File: config.mk
export PLATFORM = ihp-sg13g2
export DESIGN_NAME = noc_inject_arb
export DESIGN_NICKNAME = d
export VERILOG_FILES = /design/src/rtl/lynx_arb_pkg.sv /design/src/rtl/rr_pick.sv /design/src/rtl/noc_inject_arb.sv
export SDC_FILE = /design/constraint.sdc
export NUM_CORES = 1
export LEC_CHECK = 0
export ABC_AREA = 1
export BUFFER_PORTS_ARGS = -buffer_cell sg13g2_buf_2
export CORE_UTILIZATION = 29
export CTS_CLUSTER_DIAMETER = 80
export DETAILED_ROUTE_END_ITERATION = 10
export GPL_TIMING_DRIVEN = 0
export HOLD_SLACK_MARGIN = 0.1
export PLACE_DENSITY = 0.55
export SETUP_SLACK_MARGIN = 0.3
export SYNTH_ARGS = -nofsm -noshare
export SYNTH_HDL_FRONTEND = slang
export SYNTH_SLANG_ARGS = --single-unit
File: constraint.sdc
create_clock -name clk -period 2.3 [get_ports clk]
set_input_delay 0.345 -clock clk [delete_from_list [all_inputs] [get_ports clk]]
set_output_delay 0.345 -clock clk [all_outputs]
set_load 0.01 [all_outputs]
File: src/rtl/lynx_arb_pkg.sv
// ---------------------------------------------------------------------------
// lynx_arb_pkg
// Shared definitions for the NoC injection arbiter.
//   arb_state_e  : arbiter FSM states (IDLE = arbitrate, BURST = stream)
//   BURST_CNT_W  : width of the per-grant flit counter; 8 bits covers a
//                  MAX_BURST of up to 255 accepted flits per grant.
// ---------------------------------------------------------------------------
package lynx_arb_pkg;

    typedef enum logic [0:0] {
        ST_IDLE  = 1'b0,
        ST_BURST = 1'b1
    } arb_state_e;

    localparam int BURST_CNT_W = 8;

endpackage : lynx_arb_pkg

File: src/rtl/rr_pick.sv
// ---------------------------------------------------------------------------
// rr_pick
// Combinational rotating-priority search: returns the first asserted bit of
// valid_in found by searching upward from ptr_in, wrapping past NREQ-1.
// Ports:
//   valid_in  [NREQ]  : request vector
//   ptr_in    [IDX_W] : index with highest priority (must be < NREQ)
//   idx_out   [IDX_W] : selected index (0 when nothing is found)
//   found_out         : at least one bit of valid_in is set
// ---------------------------------------------------------------------------
module rr_pick #(
    parameter int NREQ  = 4,
    parameter int IDX_W = $clog2(NREQ)
) (
    input  logic [NREQ-1:0]  valid_in,
    input  logic [IDX_W-1:0] ptr_in,
    output logic [IDX_W-1:0] idx_out,
    output logic             found_out
);

    localparam logic [IDX_W:0] NREQ_W = (IDX_W + 1)'(NREQ);

    // cand_idx[k] is the requester sitting k positions after the pointer.
    logic [IDX_W-1:0] cand_idx   [NREQ];
    logic [NREQ-1:0]  cand_valid;

    generate
        for (genvar gi = 0; gi < NREQ; gi++) begin : g_cand
            logic [IDX_W:0] sum;
            logic [IDX_W:0] wrapped;
            assign sum          = {1'b0, ptr_in} + (IDX_W + 1)'(gi);
            // One conditional subtract is enough since ptr_in < NREQ and gi < NREQ.
            assign wrapped      = (sum >= NREQ_W) ? (sum - NREQ_W) : sum;
            assign cand_idx[gi] = wrapped[IDX_W-1:0];
            assign cand_valid[gi] = valid_in[cand_idx[gi]];
        end
    endgenerate

    // Scan from the far end so the nearest candidate to the pointer wins.
    always_comb begin
        idx_out   = '0;
        found_out = 1'b0;
        for (int k = NREQ - 1; k >= 0; k--) begin
            if (cand_valid[k]) begin
                idx_out   = cand_idx[k];
                found_out = 1'b1;
            end
        end
    end

endmodule : rr_pick

File: src/rtl/noc_inject_arb.sv
// ---------------------------------------------------------------------------
// noc_inject_arb
// Shares one NoC injection port between NREQ traffic sources. A round-robin
// pick in IDLE grants one requester, which may then stream up to MAX_BURST
// flits (BURST) through a single output register before the grant rotates.
// Ports:
//   clk, rst        : clock, synchronous active-low reset
//   req_data_in     : NREQ packed flits, requester i at [i*WIDTH +: WIDTH]
//   req_dest_in     : NREQ packed destinations, same packing
//   req_valid_in    : per-requester valid
//   req_ready_out   : per-requester ready (only the granted bit can be set)
//   data_out        : flit to NoC port
//   dest_out        : destination router to NoC port
//   valid_out       : output register holds a flit
//   ready_in        : NoC port accepts the flit this cycle
//   grant_id_out    : currently / most recently granted requester
// ---------------------------------------------------------------------------
module noc_inject_arb
    import lynx_arb_pkg::*;
#(
    parameter int WIDTH        = 32,
    parameter int N            = 16,
    parameter int N_ADDR_WIDTH = $clog2(N),
    parameter int NREQ         = 4,
    parameter int MAX_BURST    = 4
) (
    input  logic                         clk,
    input  logic                         rst,
    input  logic [NREQ*WIDTH-1:0]        req_data_in,
    input  logic [NREQ*N_ADDR_WIDTH-1:0] req_dest_in,
    input  logic [NREQ-1:0]              req_valid_in,
    output logic [NREQ-1:0]              req_ready_out,
    output logic [WIDTH-1:0]             data_out,
    output logic [N_ADDR_WIDTH-1:0]      dest_out,
    output logic                         valid_out,
    input  logic                         ready_in,
    output logic [$clog2(NREQ)-1:0]      grant_id_out
);

    localparam int                     IDX_W     = $clog2(NREQ);
    localparam logic [IDX_W-1:0]       LAST_IDX  = IDX_W'(NREQ - 1);
    localparam logic [BURST_CNT_W-1:0] LAST_BEAT = BURST_CNT_W'(MAX_BURST - 1);

    // State
    arb_state_e              state_q,     state_d;
    logic [IDX_W-1:0]        rr_ptr_q,    rr_ptr_d;
    logic [IDX_W-1:0]        grant_q,     grant_d;
    logic [BURST_CNT_W-1:0]  burst_cnt_q, burst_cnt_d;
    logic [WIDTH-1:0]        data_q,      data_d;
    logic [N_ADDR_WIDTH-1:0] dest_q,      dest_d;
    logic                    valid_q,     valid_d;

    // Unpacked views of the requester buses
    logic [WIDTH-1:0]        req_data_arr [NREQ];
    logic [N_ADDR_WIDTH-1:0] req_dest_arr [NREQ];

    generate
        for (genvar gi = 0; gi < NREQ; gi++) begin : g_unpack
            assign req_data_arr[gi] = req_data_in[gi*WIDTH +: WIDTH];
            assign req_dest_arr[gi] = req_dest_in[gi*N_ADDR_WIDTH +: N_ADDR_WIDTH];
        end
    endgenerate

    // Handshake terms
    logic             slot_free;
    logic             grant_valid;
    logic             accept;
    logic             burst_last;
    logic             burst_end;
    logic [IDX_W-1:0] grant_next;
    logic [IDX_W-1:0] pick_idx;
    logic             pick_found;

    // The output register can take a new flit when empty or being drained.
    assign slot_free   = !valid_q || ready_in;
    assign grant_valid = req_valid_in[grant_q];
    assign accept      = (state_q == ST_BURST) && slot_free && grant_valid;
    assign burst_last  = (burst_cnt_q == LAST_BEAT);
    // A grant ends on its final accepted flit, or when the owner has nothing
    // to send while it could have. Under backpressure the grant is frozen.
    assign burst_end   = (state_q == ST_BURST) && slot_free && (!grant_valid || burst_last);
    assign grant_next  = (grant_q == LAST_IDX) ? '0 : grant_q + IDX_W'(1);

    rr_pick #(
        .NREQ  (NREQ),
        .IDX_W (IDX_W)
    ) u_rr_pick (
        .valid_in  (req_valid_in),
        .ptr_in    (rr_ptr_q),
        .idx_out   (pick_idx),
        .found_out (pick_found)
    );

    // State register
    always_ff @(posedge clk) begin
        if (!rst) begin
            state_q     <= ST_IDLE;
            rr_ptr_q    <= '0;
            grant_q     <= '0;
            burst_cnt_q <= '0;
            data_q      <= '0;
            dest_q      <= '0;
            valid_q     <= 1'b0;
        end else begin
            state_q     <= state_d;
            rr_ptr_q    <= rr_ptr_d;
            grant_q     <= grant_d;
            burst_cnt_q <= burst_cnt_d;
            data_q      <= data_d;
            dest_q      <= dest_d;
            valid_q     <= valid_d;
        end
    end

    // Next-state logic
    always_comb begin
        state_d = state_q;
        unique case (state_q)
            ST_IDLE:  if (pick_found) state_d = ST_BURST;
            ST_BURST: if (burst_end)  state_d = ST_IDLE;
            default:  state_d = ST_IDLE;
        endcase
    end

    // Outputs and datapath
    always_comb begin
        req_ready_out = '0;
        rr_ptr_d      = rr_ptr_q;
        grant_d       = grant_q;
        burst_cnt_d   = burst_cnt_q;
        data_d        = data_q;
        dest_d        = dest_q;
        valid_d       = valid_q;

        if (state_q == ST_BURST) begin
            req_ready_out[grant_q] = slot_free;
        end

        // Output register: load on accept, empty when free and idle, else hold.
        if (slot_free) begin
            valid_d = accept;
            if (accept) begin
                data_d = req_data_arr[grant_q];
                dest_d = req_dest_arr[grant_q];
            end
        end

        if (state_q == ST_IDLE) begin
            if (pick_found) begin
                grant_d     = pick_idx;
                burst_cnt_d = '0;
            end
        end else begin
            if (accept) begin
                burst_cnt_d = burst_cnt_q + BURST_CNT_W'(1);
            end
            if (burst_end) begin
                rr_ptr_d = grant_next;
            end
        end
    end

    assign data_out     = data_q;
    assign dest_out     = dest_q;
    assign valid_out    = valid_q;
    assign grant_id_out = grant_q;

endmodule : noc_inject_arb

Word-level counts from Yosys, hierarchy flattened
Cells that the tools add are included.
{"block": "op_classes", "add_sub_neg": 9, "magnitude_cmp": 11, "eq_ne": 3, "n_mux": 38, "bitwise": 3, "n_reduce_logical": 13}
{"op": "$bmux W32 S2", "count": 1}
{"op": "$mux W32", "count": 2}
{"op": "$mux W8", "count": 3}
{"op": "$mux W2", "count": 9}
{"op": "$lt A2 B3 Y1 const B", "count": 5}
{"op": "$ge A3 B3 Y1 const B", "count": 4}
{"op": "$mux W1", "count": 12}
{"op": "$mux W4", "count": 3}
{"op": "$bmux W1 S2", "count": 5}
{"op": "$add A8 B1 Y8 const B", "count": 1}
{"op": "$bmux W4 S2", "count": 1}
{"op": "$eq A8 B2 Y1 const B", "count": 1}
{"op": "$reduce_and A2 Y1", "count": 4}
{"op": "$sub A2 B1 Y2 const B", "count": 4}
{"op": "$add A2 B2 Y3 const B", "count": 2}
{"op": "$and A4 B4 Y4", "count": 1}
{"op": "$logic_and A1 B1 Y1", "count": 4}
{"op": "$add A2 B1 Y3 const B", "count": 1}
{"op": "$ge A2 B3 Y1 const B", "count": 1}
{"op": "$not A2 Y3", "count": 1}
{"op": "$add A2 B1 Y2 const B", "count": 1}
{"op": "$demux W1 S2", "count": 1}
{"op": "$eq A2 B2 Y1 const B", "count": 1}
{"op": "$ge A2 B1 Y1 const B", "count": 1}
{"op": "6 further kinds", "count": 8}
{"block": "totals", "regBits": 50, "output_inout_bits": 43, "elab_cells": 84}

Longest topological paths before layout
Gate-level depths: netlist (run 1).
{"block": "depth", "ltp_word": 11, "depth_mapped": 12, "depth_no_buf": 11}

Cells and area by module
A second synthesis (run 1) with hierarchy kept.
{"block": "hier_totals", "cells_unflattened": 393, "area_unflattened_um2": 5748.9}
{"module": "noc_inject_arb", "instances": 1, "cells_per_inst": 355, "area_each_um2": 5347.9}
{"module": "rr_pick", "instances": 1, "cells_per_inst": 38, "area_each_um2": 401.0}

Worst setup path before layout (run 1)
No wires, ideal clock.
{"block": "synth_path", "kind": "input to register", "start": "in ready_in", "end": "reg data_q[10], in the netlist data_out[10]", "setup_time_ps": 121, "t_arrival_ps": 965, "path_slack_ps": 1213, "stages": 7, "path_buffers": 2, "path_cell_list": "nand2b_1 nand2_1 a21oi_2 buf_8 buf_4 o21ai_1 nor2b_1"}
{"block": "synth_via", "elab_chain_cells": 4}
{"element": "from (decl)", "line": "noc_inject_arb.sv:36", "source": "input logic ready_in,"}
{"element": "$logic_or A1 B1 Y1 (*)", "line": "noc_inject_arb.sv:75", "source": "assign slot_free = !valid_q || ready_in;"}
{"element": "$logic_and A1 B1 Y1 (2 in a row)", "line": "noc_inject_arb.sv:77", "source": "assign accept = (state_q == ST_BURST) && slot_free && grant_valid;"}
{"element": "$reduce_and A2 Y1 (no source line) (*)"}
{"element": "to (signal assigned)", "line": "noc_inject_arb.sv:109", "source": "data_q <= data_d;"}
{"element": "to (decl)", "line": "noc_inject_arb.sv:49", "source": "logic [WIDTH-1:0] data_q, data_d;"}
Mark *: on every way between the ends. The rest lies on a longest branch, timed or not.
A chain may end at the register's enable or synchronous reset.

Final worst setup path (run 1)
{"block": "layout_path", "start": "reg grant_q[1], in the netlist grant_id_out[1]", "end": "out req_ready_out[0]"}
{"block": "layout_via", "elab_chain_cells": 6}
{"element": "from (decl)", "line": "noc_inject_arb.sv:47", "source": "logic [IDX_W-1:0] grant_q, grant_d;"}
{"element": "from (signal assigned)", "line": "noc_inject_arb.sv:107", "source": "grant_q <= grant_d;"}
{"element": "$lt A2 B3 Y1 (implied by the code) or $ge A2 B1 Y1 (tied branches)", "line": "noc_inject_arb.sv:136", "source": "req_ready_out[grant_q] = slot_free;"}
{"element": "$logic_and A1 B1 Y1 (implied by the code)", "line": "noc_inject_arb.sv:136"}
{"element": "$mux W1 (implied by the code)", "line": "noc_inject_arb.sv:136"}
{"element": "$demux W1 S2 (*)", "line": "noc_inject_arb.sv:136"}
{"element": "$and A4 B4 Y4 (no source line) (*)"}
{"element": "$mux W4 (*)", "line": "noc_inject_arb.sv:135", "source": "if (state_q == ST_BURST) begin"}
{"element": "to (decl)", "line": "noc_inject_arb.sv:32", "source": "output logic [NREQ-1:0] req_ready_out,"}
Marked as above.

==> results.ini, run 1 <==
[yosys]
ys.flop_type = dfrbpq_1
synth_area_per_cell_um2 = 14.38
syn_inst = 392
syn_area_um2 = 5637
synth-seq-cells = 50
yosysTopAreaCellShare_pct = 43.47
synth-seq-area-share_pct = 43.47
yosysTopAreaCell = dfrbpq_1
yosysWarnings = 1
ys_types = 26
post_synth_main_area_contributors = dfrbpq_1 43%, a22oi_1 12%, o21ai_1 7.6%

[cts]
cts_max_path_buffers = 2
cts_sinks = 50
clk_pin_slew_ns = 0.03
h-tree-depth = 3
cts_tree = done
clk_latency_ns = 0.18
cts_hold_buf = 0
clock-root-buffer = buf_8
cts_buffers = 9

[timing]
setup_tns_ns = 0
rsz0062_at_grt = false
fin_crit_sh_pct = 77.46
setup_violations = 0
clock.fmax_ghz = 0.5613
period_minus_slack_ns = 1.782
fin_ws_ns = 0.5183
final_max_slew_viol_count = 0
hold_viol = 0
slew_headroom_pct = 88.31
tightest_slew_ns = 0.2930
finClkSkew_ns = 0.003301
fin_hold_ws_ns = 0.2923
drv_fanout = 0

[run_status]
status = finished, final reports clean

[grt]
antenna_found_initial = 0
grt_pass1_wl_um = 28300
first_global_vias = 3981
overflow = 0
grt_use_total_pct = 8.383
grt_max_degree = 9

[final_layout]
n_antenna_cell = 0
post_layout_nonfiller_instances = 677
fillCellCount = 1254
drive_gt1_share_pct = 34.86
syn_to_final_growth_pct = 45.32
final_common_cell = buf_2
nets = 824
fin_area_um2 = 8192
final_util_pct = 43.40
final_cell_mix = 198 x buf_2, 64 x a22oi_1, 50 x dfrbpq_1, 50 x tiehi, 47 x o21ai_1

[setup_path]
worstPathArrival_ns = 1.44
r2r-start = grant_id_out[1]
cp_cell_sequence = nor2_1 -> buf_2 -> buf_1 -> buf_1 -> buf_2 -> inv_1 -> nor2_1 -> buf_2
critPathRequiredTime_ns = 1.96
start_kind = flip-flop
end_kind = primary output
critPathSlowestCell = dfrbpq_1
reg2regPathDepth = 10
crit_type = flip-flop to primary output
critPathMostFrequentCell = buf_2
reg2reg_slack_ns = 0.53
rr_endpoint = data_out[25]
cp_max_fo = 8
critical_path.max_stage_delay_ns = 0.24

[placement]
place_ws_ns = 0.5146
dpl_cell_area_um2 = 7945
placed_cells = 662
dp_hpwl_um = 16280
io_buffer_count = 192
gp_congestion = 0.6091

[worst_hold_path]
hp-start = burst_cnt_q[1]
min_path_type = flip-flop to flip-flop
hold_path_depth = 2
hold_path_end = burst_cnt_q[1]

[detailed_routing]
postRouteAntennaNets = 0
drc = 0
dr_wl_metal3_um = 8296
avgRoutedWirePerCell_um = 28.01
vias_per_cell = 5.610
drtIter0Drc = 227
wl_metal2_um = 10070
dr.pass1.iters = 4
wl_metal4_um = 593
vias = 3798
routed_wirelength_um = 18960

[flow_run]
drv_cap = 0

[floorplanning]
io_pins = 194
num_rows = 36
nWellTaps = 0
die_h_um = 174.4
die_x_um = 174.4
initial_utilization_pct = 29.86
core_um2 = 18880
dieArea_um2 = 30420

[pwr]
finalPower_mw = 2.770
leakage_nw = 699.9
ir_drop_mv = 15.57
p_per_area_nw_per_um2 = 338.2

worst max-delay path by stage:
stage,start,end,slack [ns],cells after the start
after floorplan,grant_id_out[1],req_ready_out[0],1.21,5
after CTS,grant_id_out[1],req_ready_out[0],0.41,8
after detailed placement,ready_in,data_out[26],0.51,10
after global routing,grant_id_out[1],data_out[29],0.36,10
final,grant_id_out[1],req_ready_out[0],0.52,8
after global placement,grant_id_out[1],req_ready_out[0],0.85,6
critical path: cells and delay by family (launching register included):
kind / cells / cell delay [ns]
simple gates: 2 / 0.21
buf+inv: 6 / 0.82
flops: 1 / 0.24
final cells by class:
| type | count | area [um2] | share of cell area (%) |
|---|---|---|---|
| Timing Repair Buffer | 221 | 1954 | 23.85 |
| Inverter | 20 | 121.6 | 1.484 |
| Sequential cell | 50 | 2449 | 29.90 |
| Tie cell | 50 | 362.9 | 4.430 |
| Buffer | 30 | 330.2 | 4.031 |
| Clock inverter | 6 | 32.66 | 0.3987 |
| Clock buffer | 9 | 212.3 | 2.591 |
| Multi-Input combinational cell | 291 | 2729 | 33.31 |
synth_stat cells, types with 3 or more instances:
cell type	n
o21ai_1	47
nor2_1	19
inv_1	17
a21oi_2	3
buf_1	17
nand2_1	39
a221oi_1	4
buf_2	5
a22oi_1	64
buf_8	5
a21oi_1	20
nand2_2	10
nor2_2	5
buf_4	3
dfrbpq_1	50
nor2b_1	37
nand3_1	35
power breakdown:
| group | internal (mW) | switching, mW | total (mW) |
|---|---|---|---|
| sequential | 1.35 | 0.0518 | 1.40 |
| clock | 0.296 | 0.226 | 0.523 |
| combinational | 0.381 | 0.469 | 0.850 |
| total | 2.02 | 0.747 | 2.77 |
routing by layer:
layer / share of wire, % / global-route usage (%)
Metal5: 0 / 0
Metal4: 3.1 / 0
Metal3: 44 / 13.31
Metal2: 53 / 21.10
registers in the layout, indices dropped and copies added, names as in the netlist:
name          count
dest_out          4
state_q           1
valid_out         1
grant_id_out      2
rr_ptr_q          2
burst_cnt_q       8
data_out         32
logic make-up after synthesis:
group	after synthesis	synth area share (%)
and+or+nand+nor	151	22.96
AOI/OAI and AO/OA	138	24.91
DFF	50	43.47
buffers and inverters	50	8.018
xor gates and xnor gates	2	0.5152
other	1	0.1288
repair_timing:
item / CTS / global route
setup endpoints to repair: 0 / 1
setup buffers: 0 / 0
endpoints found under the hold margin: 0 / 0
resized for setup: 0 / 1
Power figures use the tool's default switching activity.
==> inputs of run 2 (changes only) <==
==> constraint.sdc (replaced) <==
create_clock -name clk -period 1.7 [get_ports clk]
set_input_delay 0.255 -clock clk [delete_from_list [all_inputs] [get_ports clk]]
set_output_delay 0.255 -clock clk [all_outputs]
set_load 0.01 [all_outputs]
==> run 2 against run 1 <==
Global-route usage is essentially flat. Sequential power rose by 35%. Power up 40%. Cell area grew 2.7%. Combinational power increased by 49%.
==> results.ini, run 2 (same netlist as run 1, synthesis figures left out) <==
[cts]
cts_max_path_buffers = 2
clk_latency_ns = 0.18
cts_sinks = 50
cts_hold_buf = 0
cts_buffers = 9
cts_tree = done
clock-root-buffer = buf_8
clk_pin_slew_ns = 0.03
h-tree-depth = 3

[detailed_routing]
postRouteAntennaNets = 0
wl_metal4_um = 455
avgRoutedWirePerCell_um = 28.12
routed_wirelength_um = 19210
dr.pass1.iters = 4
drc = 0
vias_per_cell = 5.597
vias = 3823
dr_wl_metal3_um = 8387
wl_metal2_um = 10370
drtIter0Drc = 203

[timing]
rsz0062_at_grt = false
final_max_slew_viol_count = 0
setup_tns_ns = 0
tightest_slew_ns = 0.1940
drv_fanout = 0
setup_violations = 0
clock.fmax_ghz = 0.7511
slew_headroom_pct = 92.26
finClkSkew_ns = 0.003991
fin_crit_sh_pct = 78.32
fin_hold_ws_ns = 0.2922
period_minus_slack_ns = 1.331
hold_viol = 0

[floorplanning]
dieArea_um2 = 30420
io_pins = 194
nWellTaps = 0
core_um2 = 18880
die_x_um = 174.4
num_rows = 36
die_h_um = 174.4
initial_utilization_pct = 29.86

[final_layout]
drive_gt1_share_pct = 38.07
largest_reg_flops = 32
n_antenna_cell = 0
post_layout_nonfiller_instances = 683
final_cell_mix = 203 x buf_2, 64 x a22oi_1, 50 x tiehi
syn_to_final_growth_pct = 49.28
final_common_cell = buf_2
fillCellCount = 1242
nets = 830

[pwr]
leakage_nw = 691.1
p_per_area_nw_per_um2 = 459.8
finalPower_mw = 3.870
ir_drop_mv = 21.28
cell_internal_pwr_mw = 2.836
p_comb_share_pct = 32.8
pwr-share-clk_pct = 18.3
p_switching_mw = 1.033
p_sw_share_pct = 26.71
power.share.sequential_pct = 48.9

[setup_path]
end_kind = flip-flop
critPathSlowestCell = dfrbpq_2
critPathRequiredTime_ns = 1.75
worstPathArrival_ns = 1.38
reg2reg_slack_ns = 0.37
cp_max_fo = 8
critical_path.max_stage_delay_ns = 0.22
cp_cell_sequence = nor2_2 -> nand2_1 -> o21ai_1 -> inv_1 -> a21oi_2 -> buf_8 -> buf_8 -> buf_4 -> buf_4 -> o21ai_1 -> nor2b_1
crit_type = flip-flop to flip-flop
start_kind = flip-flop
worst-path-buf-inv = 5
crit_family = buffers and inverters

[grt]
grt_use_total_pct = 8.428
grt_max_degree = 9
antenna_found_initial = 0
first_global_vias = 3997
overflow = 0
grt_pass1_wl_um = 28470

[placement]
placed_cells = 662
gp_congestion = 0.6091
dp_hpwl_um = 16280
io_buffer_count = 192

[run_status]
status = finished, final reports clean

[worst_hold_path]
min_path_type = flip-flop to flip-flop

[flow_run]
drv_cap = 0

run 2: path summary, 6_finish.rpt:
kind                                  endpoint  cells after the start            start
worst max-delay path              data_out[25]                     11  grant_id_out[1]
worst min-delay path            burst_cnt_q[1]                      2   burst_cnt_q[1]
worst max register to register    data_out[25]                     11  grant_id_out[1]
worst min register to register  burst_cnt_q[1]                      2   burst_cnt_q[1]
run 2: layout make-up:
type / count / area, um2 / share of cell area [%]
clock buffer: 9 / 212.3 / 2.523
tie: 50 / 362.9 / 4.312
multi-input combinational: 291 / 2740 / 32.56
inverter: 20 / 121.6 / 1.445
timing repair buffer: 227 / 2126 / 25.27
sequential: 50 / 2453 / 29.15
buffer: 30 / 366.5 / 4.355
clock inverter: 6 / 32.66 / 0.3881
run 2: repair_timing:
action	CTS	global route
gates cloned	0	0
gates resized for setup	27	16
setup buffers	2	4
endpoints found under the hold margin	0	0
setup endpoints to repair	45	41
pin swaps	4	3
run 2: routing by layer:
| metal | track usage (%) | share of wire (%) |
|---|---|---|
| Metal2 | 21.27 | 54 |
| Metal3 | 13.34 | 44 |
| Metal4 | 0 | 2.4 |
| Metal5 | 0 | 0 |
run 2: power by group through the flow:
stage               Clock (mW)  Sequential, mW  Combinational, mW
floorplan                    0            1.92              0.625
global placement             0            1.90               1.08
detailed placement           0            1.91               1.15
CTS                      0.732            1.90               1.21
global route             0.782            1.91               1.40
finish                   0.708            1.89               1.27
run 2: worst min-delay path: cells and delay by family, from the launching register on:
kind            cells  cell delay (ns)
flops               1             0.18
compound gates      1             0.05
simple gates        1             0.03
run 2: through the flow:
stage	area (um2)	worst slack, ns	utilization [%]
6_report	8415	0.3686	44.58
3_5_place_dp	7945	-0.06131	42.09
2_1_floorplan	5993	0.6637	-
5_1_grt	8415	0.2843	44.58
4_1_cts	8301	0.2758	43.97
3_3_place_gp	7735	0.3394	40.97
==> inputs of run 3 (changes only) <==
--- a/config.mk
+++ b/config.mk
@@ -5,14 +5,14 @@
 export SDC_FILE = /design/constraint.sdc
 export NUM_CORES = 1
 export LEC_CHECK = 0
-export ABC_AREA = 1
+export ABC_AREA = 0
 export BUFFER_PORTS_ARGS = -buffer_cell sg13g2_buf_2
 export CORE_UTILIZATION = 29
 export CTS_CLUSTER_DIAMETER = 80
 export DETAILED_ROUTE_END_ITERATION = 10
 export GPL_TIMING_DRIVEN = 0
 export HOLD_SLACK_MARGIN = 0.1
-export PLACE_DENSITY = 0.55
+export PLACE_DENSITY = 0.57
 export SETUP_SLACK_MARGIN = 0.3
 export SYNTH_ARGS = -nofsm -noshare
 export SYNTH_HDL_FRONTEND = slang
==> constraint.sdc (replaced) <==
create_clock -name clk -period 1.1 [get_ports clk]
set_input_delay 0.165 -clock clk [delete_from_list [all_inputs] [get_ports clk]]
set_output_delay 0.165 -clock clk [all_outputs]
set_load 0.01 [all_outputs]
==> run 3 against run 2 <==
The run now ends with setup timing unresolved. Flip-flop and latch count did not move. Count of clock-buffer cells in the layout did not move. Highest routed layer unchanged. Largest power group unchanged. Clock power rose by 55%. Critical path depth fell by 2.
==> results.ini, run 3 <==
[final_layout]
final_cell_mix = 200 x buf_2, 50 x tiehi, 45 x dfrbpq_1
nets = 736
drive_gt1_share_pct = 47.20
syn_to_final_growth_pct = 58.98
n_antenna_cell = 0
post_layout_nonfiller_instances = 589
largest_reg_flops = 32
fillCellCount = 1136
final_common_cell = buf_2

[cts]
h-tree-depth = 3
cts_hold_buf = 0
clk_pin_slew_ns = 0.03
cts_tree = done
cts_sinks = 50
cts_buffers = 9
cts_max_path_buffers = 2
clock-root-buffer = buf_8
clk_latency_ns = 0.17

[setup_path]
crit_type = flip-flop to flip-flop
start_kind = flip-flop
critPathRequiredTime_ns = 1.14
end_kind = flip-flop
cp_max_fo = 8
worstPathArrival_ns = 1.25

[detailed_routing]
drc = 0
routed_wirelength_um = 16560
avgRoutedWirePerCell_um = 28.12
highest_layer = Metal4
drtIter0Drc = 81
vias = 3095
wl_metal2_um = 8514
dr.pass1.iters = 4
postRouteAntennaNets = 0
dr_wl_metal3_um = 7886
wl_metal4_um = 162
vias_per_cell = 5.255

[timing]
fin_crit_sh_pct = 110.0
fin_ws_ns = -0.1095
finClkSkew_ns = 0.002873
slew_headroom_pct = 84.84
tightest_slew_ns = 0.3802
period_minus_slack_ns = 1.209
drv_fanout = 0
setup_violations = 44
final_max_slew_viol_count = 0
rsz0062_at_grt = true
hold_viol = 0
fin_hold_ws_ns = 0.1810
clock.fmax_ghz = 0.8268

[grt]
overflow = 0
grt_pass1_wl_um = 24390
grt_use_total_pct = 7.044
grt_max_degree = 9
first_global_vias = 3453
antenna_found_initial = 0

[placement]
place_ws_ns = -0.5937
gp_congestion = 0.6119
io_buffer_count = 192
placed_cells = 563
dp_hpwl_um = 13940

[floorplanning]
dieArea_um2 = 31060
nWellTaps = 0
num_rows = 36
die_x_um = 176.3
io_pins = 194
die_h_um = 176.3
core_um2 = 19140
initial_utilization_pct = 30.23

[yosys]
post_synth_main_area_contributors = dfrbpq_1 42%, mux4_1 24%, a21oi_1 6.7%
ys_top_cells_by_count = 50 x dfrbpq_1, 43 x a21oi_1, 42 x nand2_1, 37 x mux4_1, 36 x nand2b_1
syn_inst = 300
yosysTopAreaCellShare_pct = 42.33
yosysTopAreaCell = dfrbpq_1
synth-seq-area-share_pct = 42.33
ys.flop_type = dfrbpq_1
yosysMostFrequentCell = dfrbpq_1
syn_area_um2 = 5786
synth_area_per_cell_um2 = 19.29
yosysWarnings = 1
ys_types = 28
synth-seq-cells = 50

[run_status]
status = finished, violations left
violations = setup timing

[pwr]
leakage_nw = 689.9
ir_drop_mv = 9.509
finalPower_mw = 5.445
p_per_area_nw_per_um2 = 592.0

[flow_run]
drv_cap = 0

[worst_hold_path]
min_path_type = input port to flip-flop

run 3: repair_timing:
item                                    4_1_cts  5_1_grt
setup buffers                                 9        2
resized for setup                            81       23
endpoints found under the setup margin       54       54
pin swaps                                    10        7
run 3: cells by family after synthesis:
logic type,share of synthesized area (%)
other,0.1254
DFF,42.33
xor gates and xnor gates,0.7526
muxes,25.62
and+or+nand+nor,17.91
AOI/OAI and AO/OA,8.561
buffers and inverters,4.704
run 3: final cells by class:
class                      count  area [um2]  area share [%]
multi-input combinational    216        3197           34.75
sequential                    50        2459           26.73
timing repair buffer         225        2428           26.39
buffer                        25       453.6           4.931
tie                           50       362.9           3.945
clock buffer                   9       212.3           2.308
inverter                       8       54.43          0.5917
clock inverter                 6       32.66          0.3550
run 3: stage by stage:
stage | util (%) | TNS [ns] | instance area [um2]
6_report | 48.07 | -3.126 | 9199
5_1_grt | 48.07 | -6.259 | 9199
4_1_cts | 47.17 | -3.307 | 9027
3_5_place_dp | 42.41 | -20.88 | 8116
3_3_place_gp | 41.57 | -4.144 | 7956
2_1_floorplan | - | 0 | 6214
run 3: metal layers:
metal | vias up | GRT usage [%]
Metal5 | - | 0
Metal4 | 0 | 0
Metal3 | 27 | 12.05
Metal2 | 1366 | 16.57
Metal1 | 1702 | -
run 3: worst max-delay path, cell delays in order, from the launching register on:
cell      delay (ns)
dfrbpq_2        0.19
buf_8           0.07
mux4_1          0.24
nand3_1         0.06
buf_4           0.12
buf_16          0.09
buf_2           0.09
buf_8           0.09
nand2_1         0.05
a21oi_1         0.08
run 3: worst paths after layout:
kind	to	from	cells after the start	slack, ns
min	data_out[0]	rst	2	0.18
max reg2reg	data_out[28]	grant_id_out[1]	9	-0.11
min reg2reg	data_out[2]	data_out[2]	2	0.29
max	data_out[28]	grant_id_out[1]	9	-0.11
run 3: power breakdown:
| group | switching (mW) | total, mW | internal [mW] |
|---|---|---|---|
| Combinational | 0.611 | 1.61 | 1.00 |
| Sequential | 0.0552 | 2.74 | 2.68 |
| Clock | 0.476 | 1.10 | 0.619 |
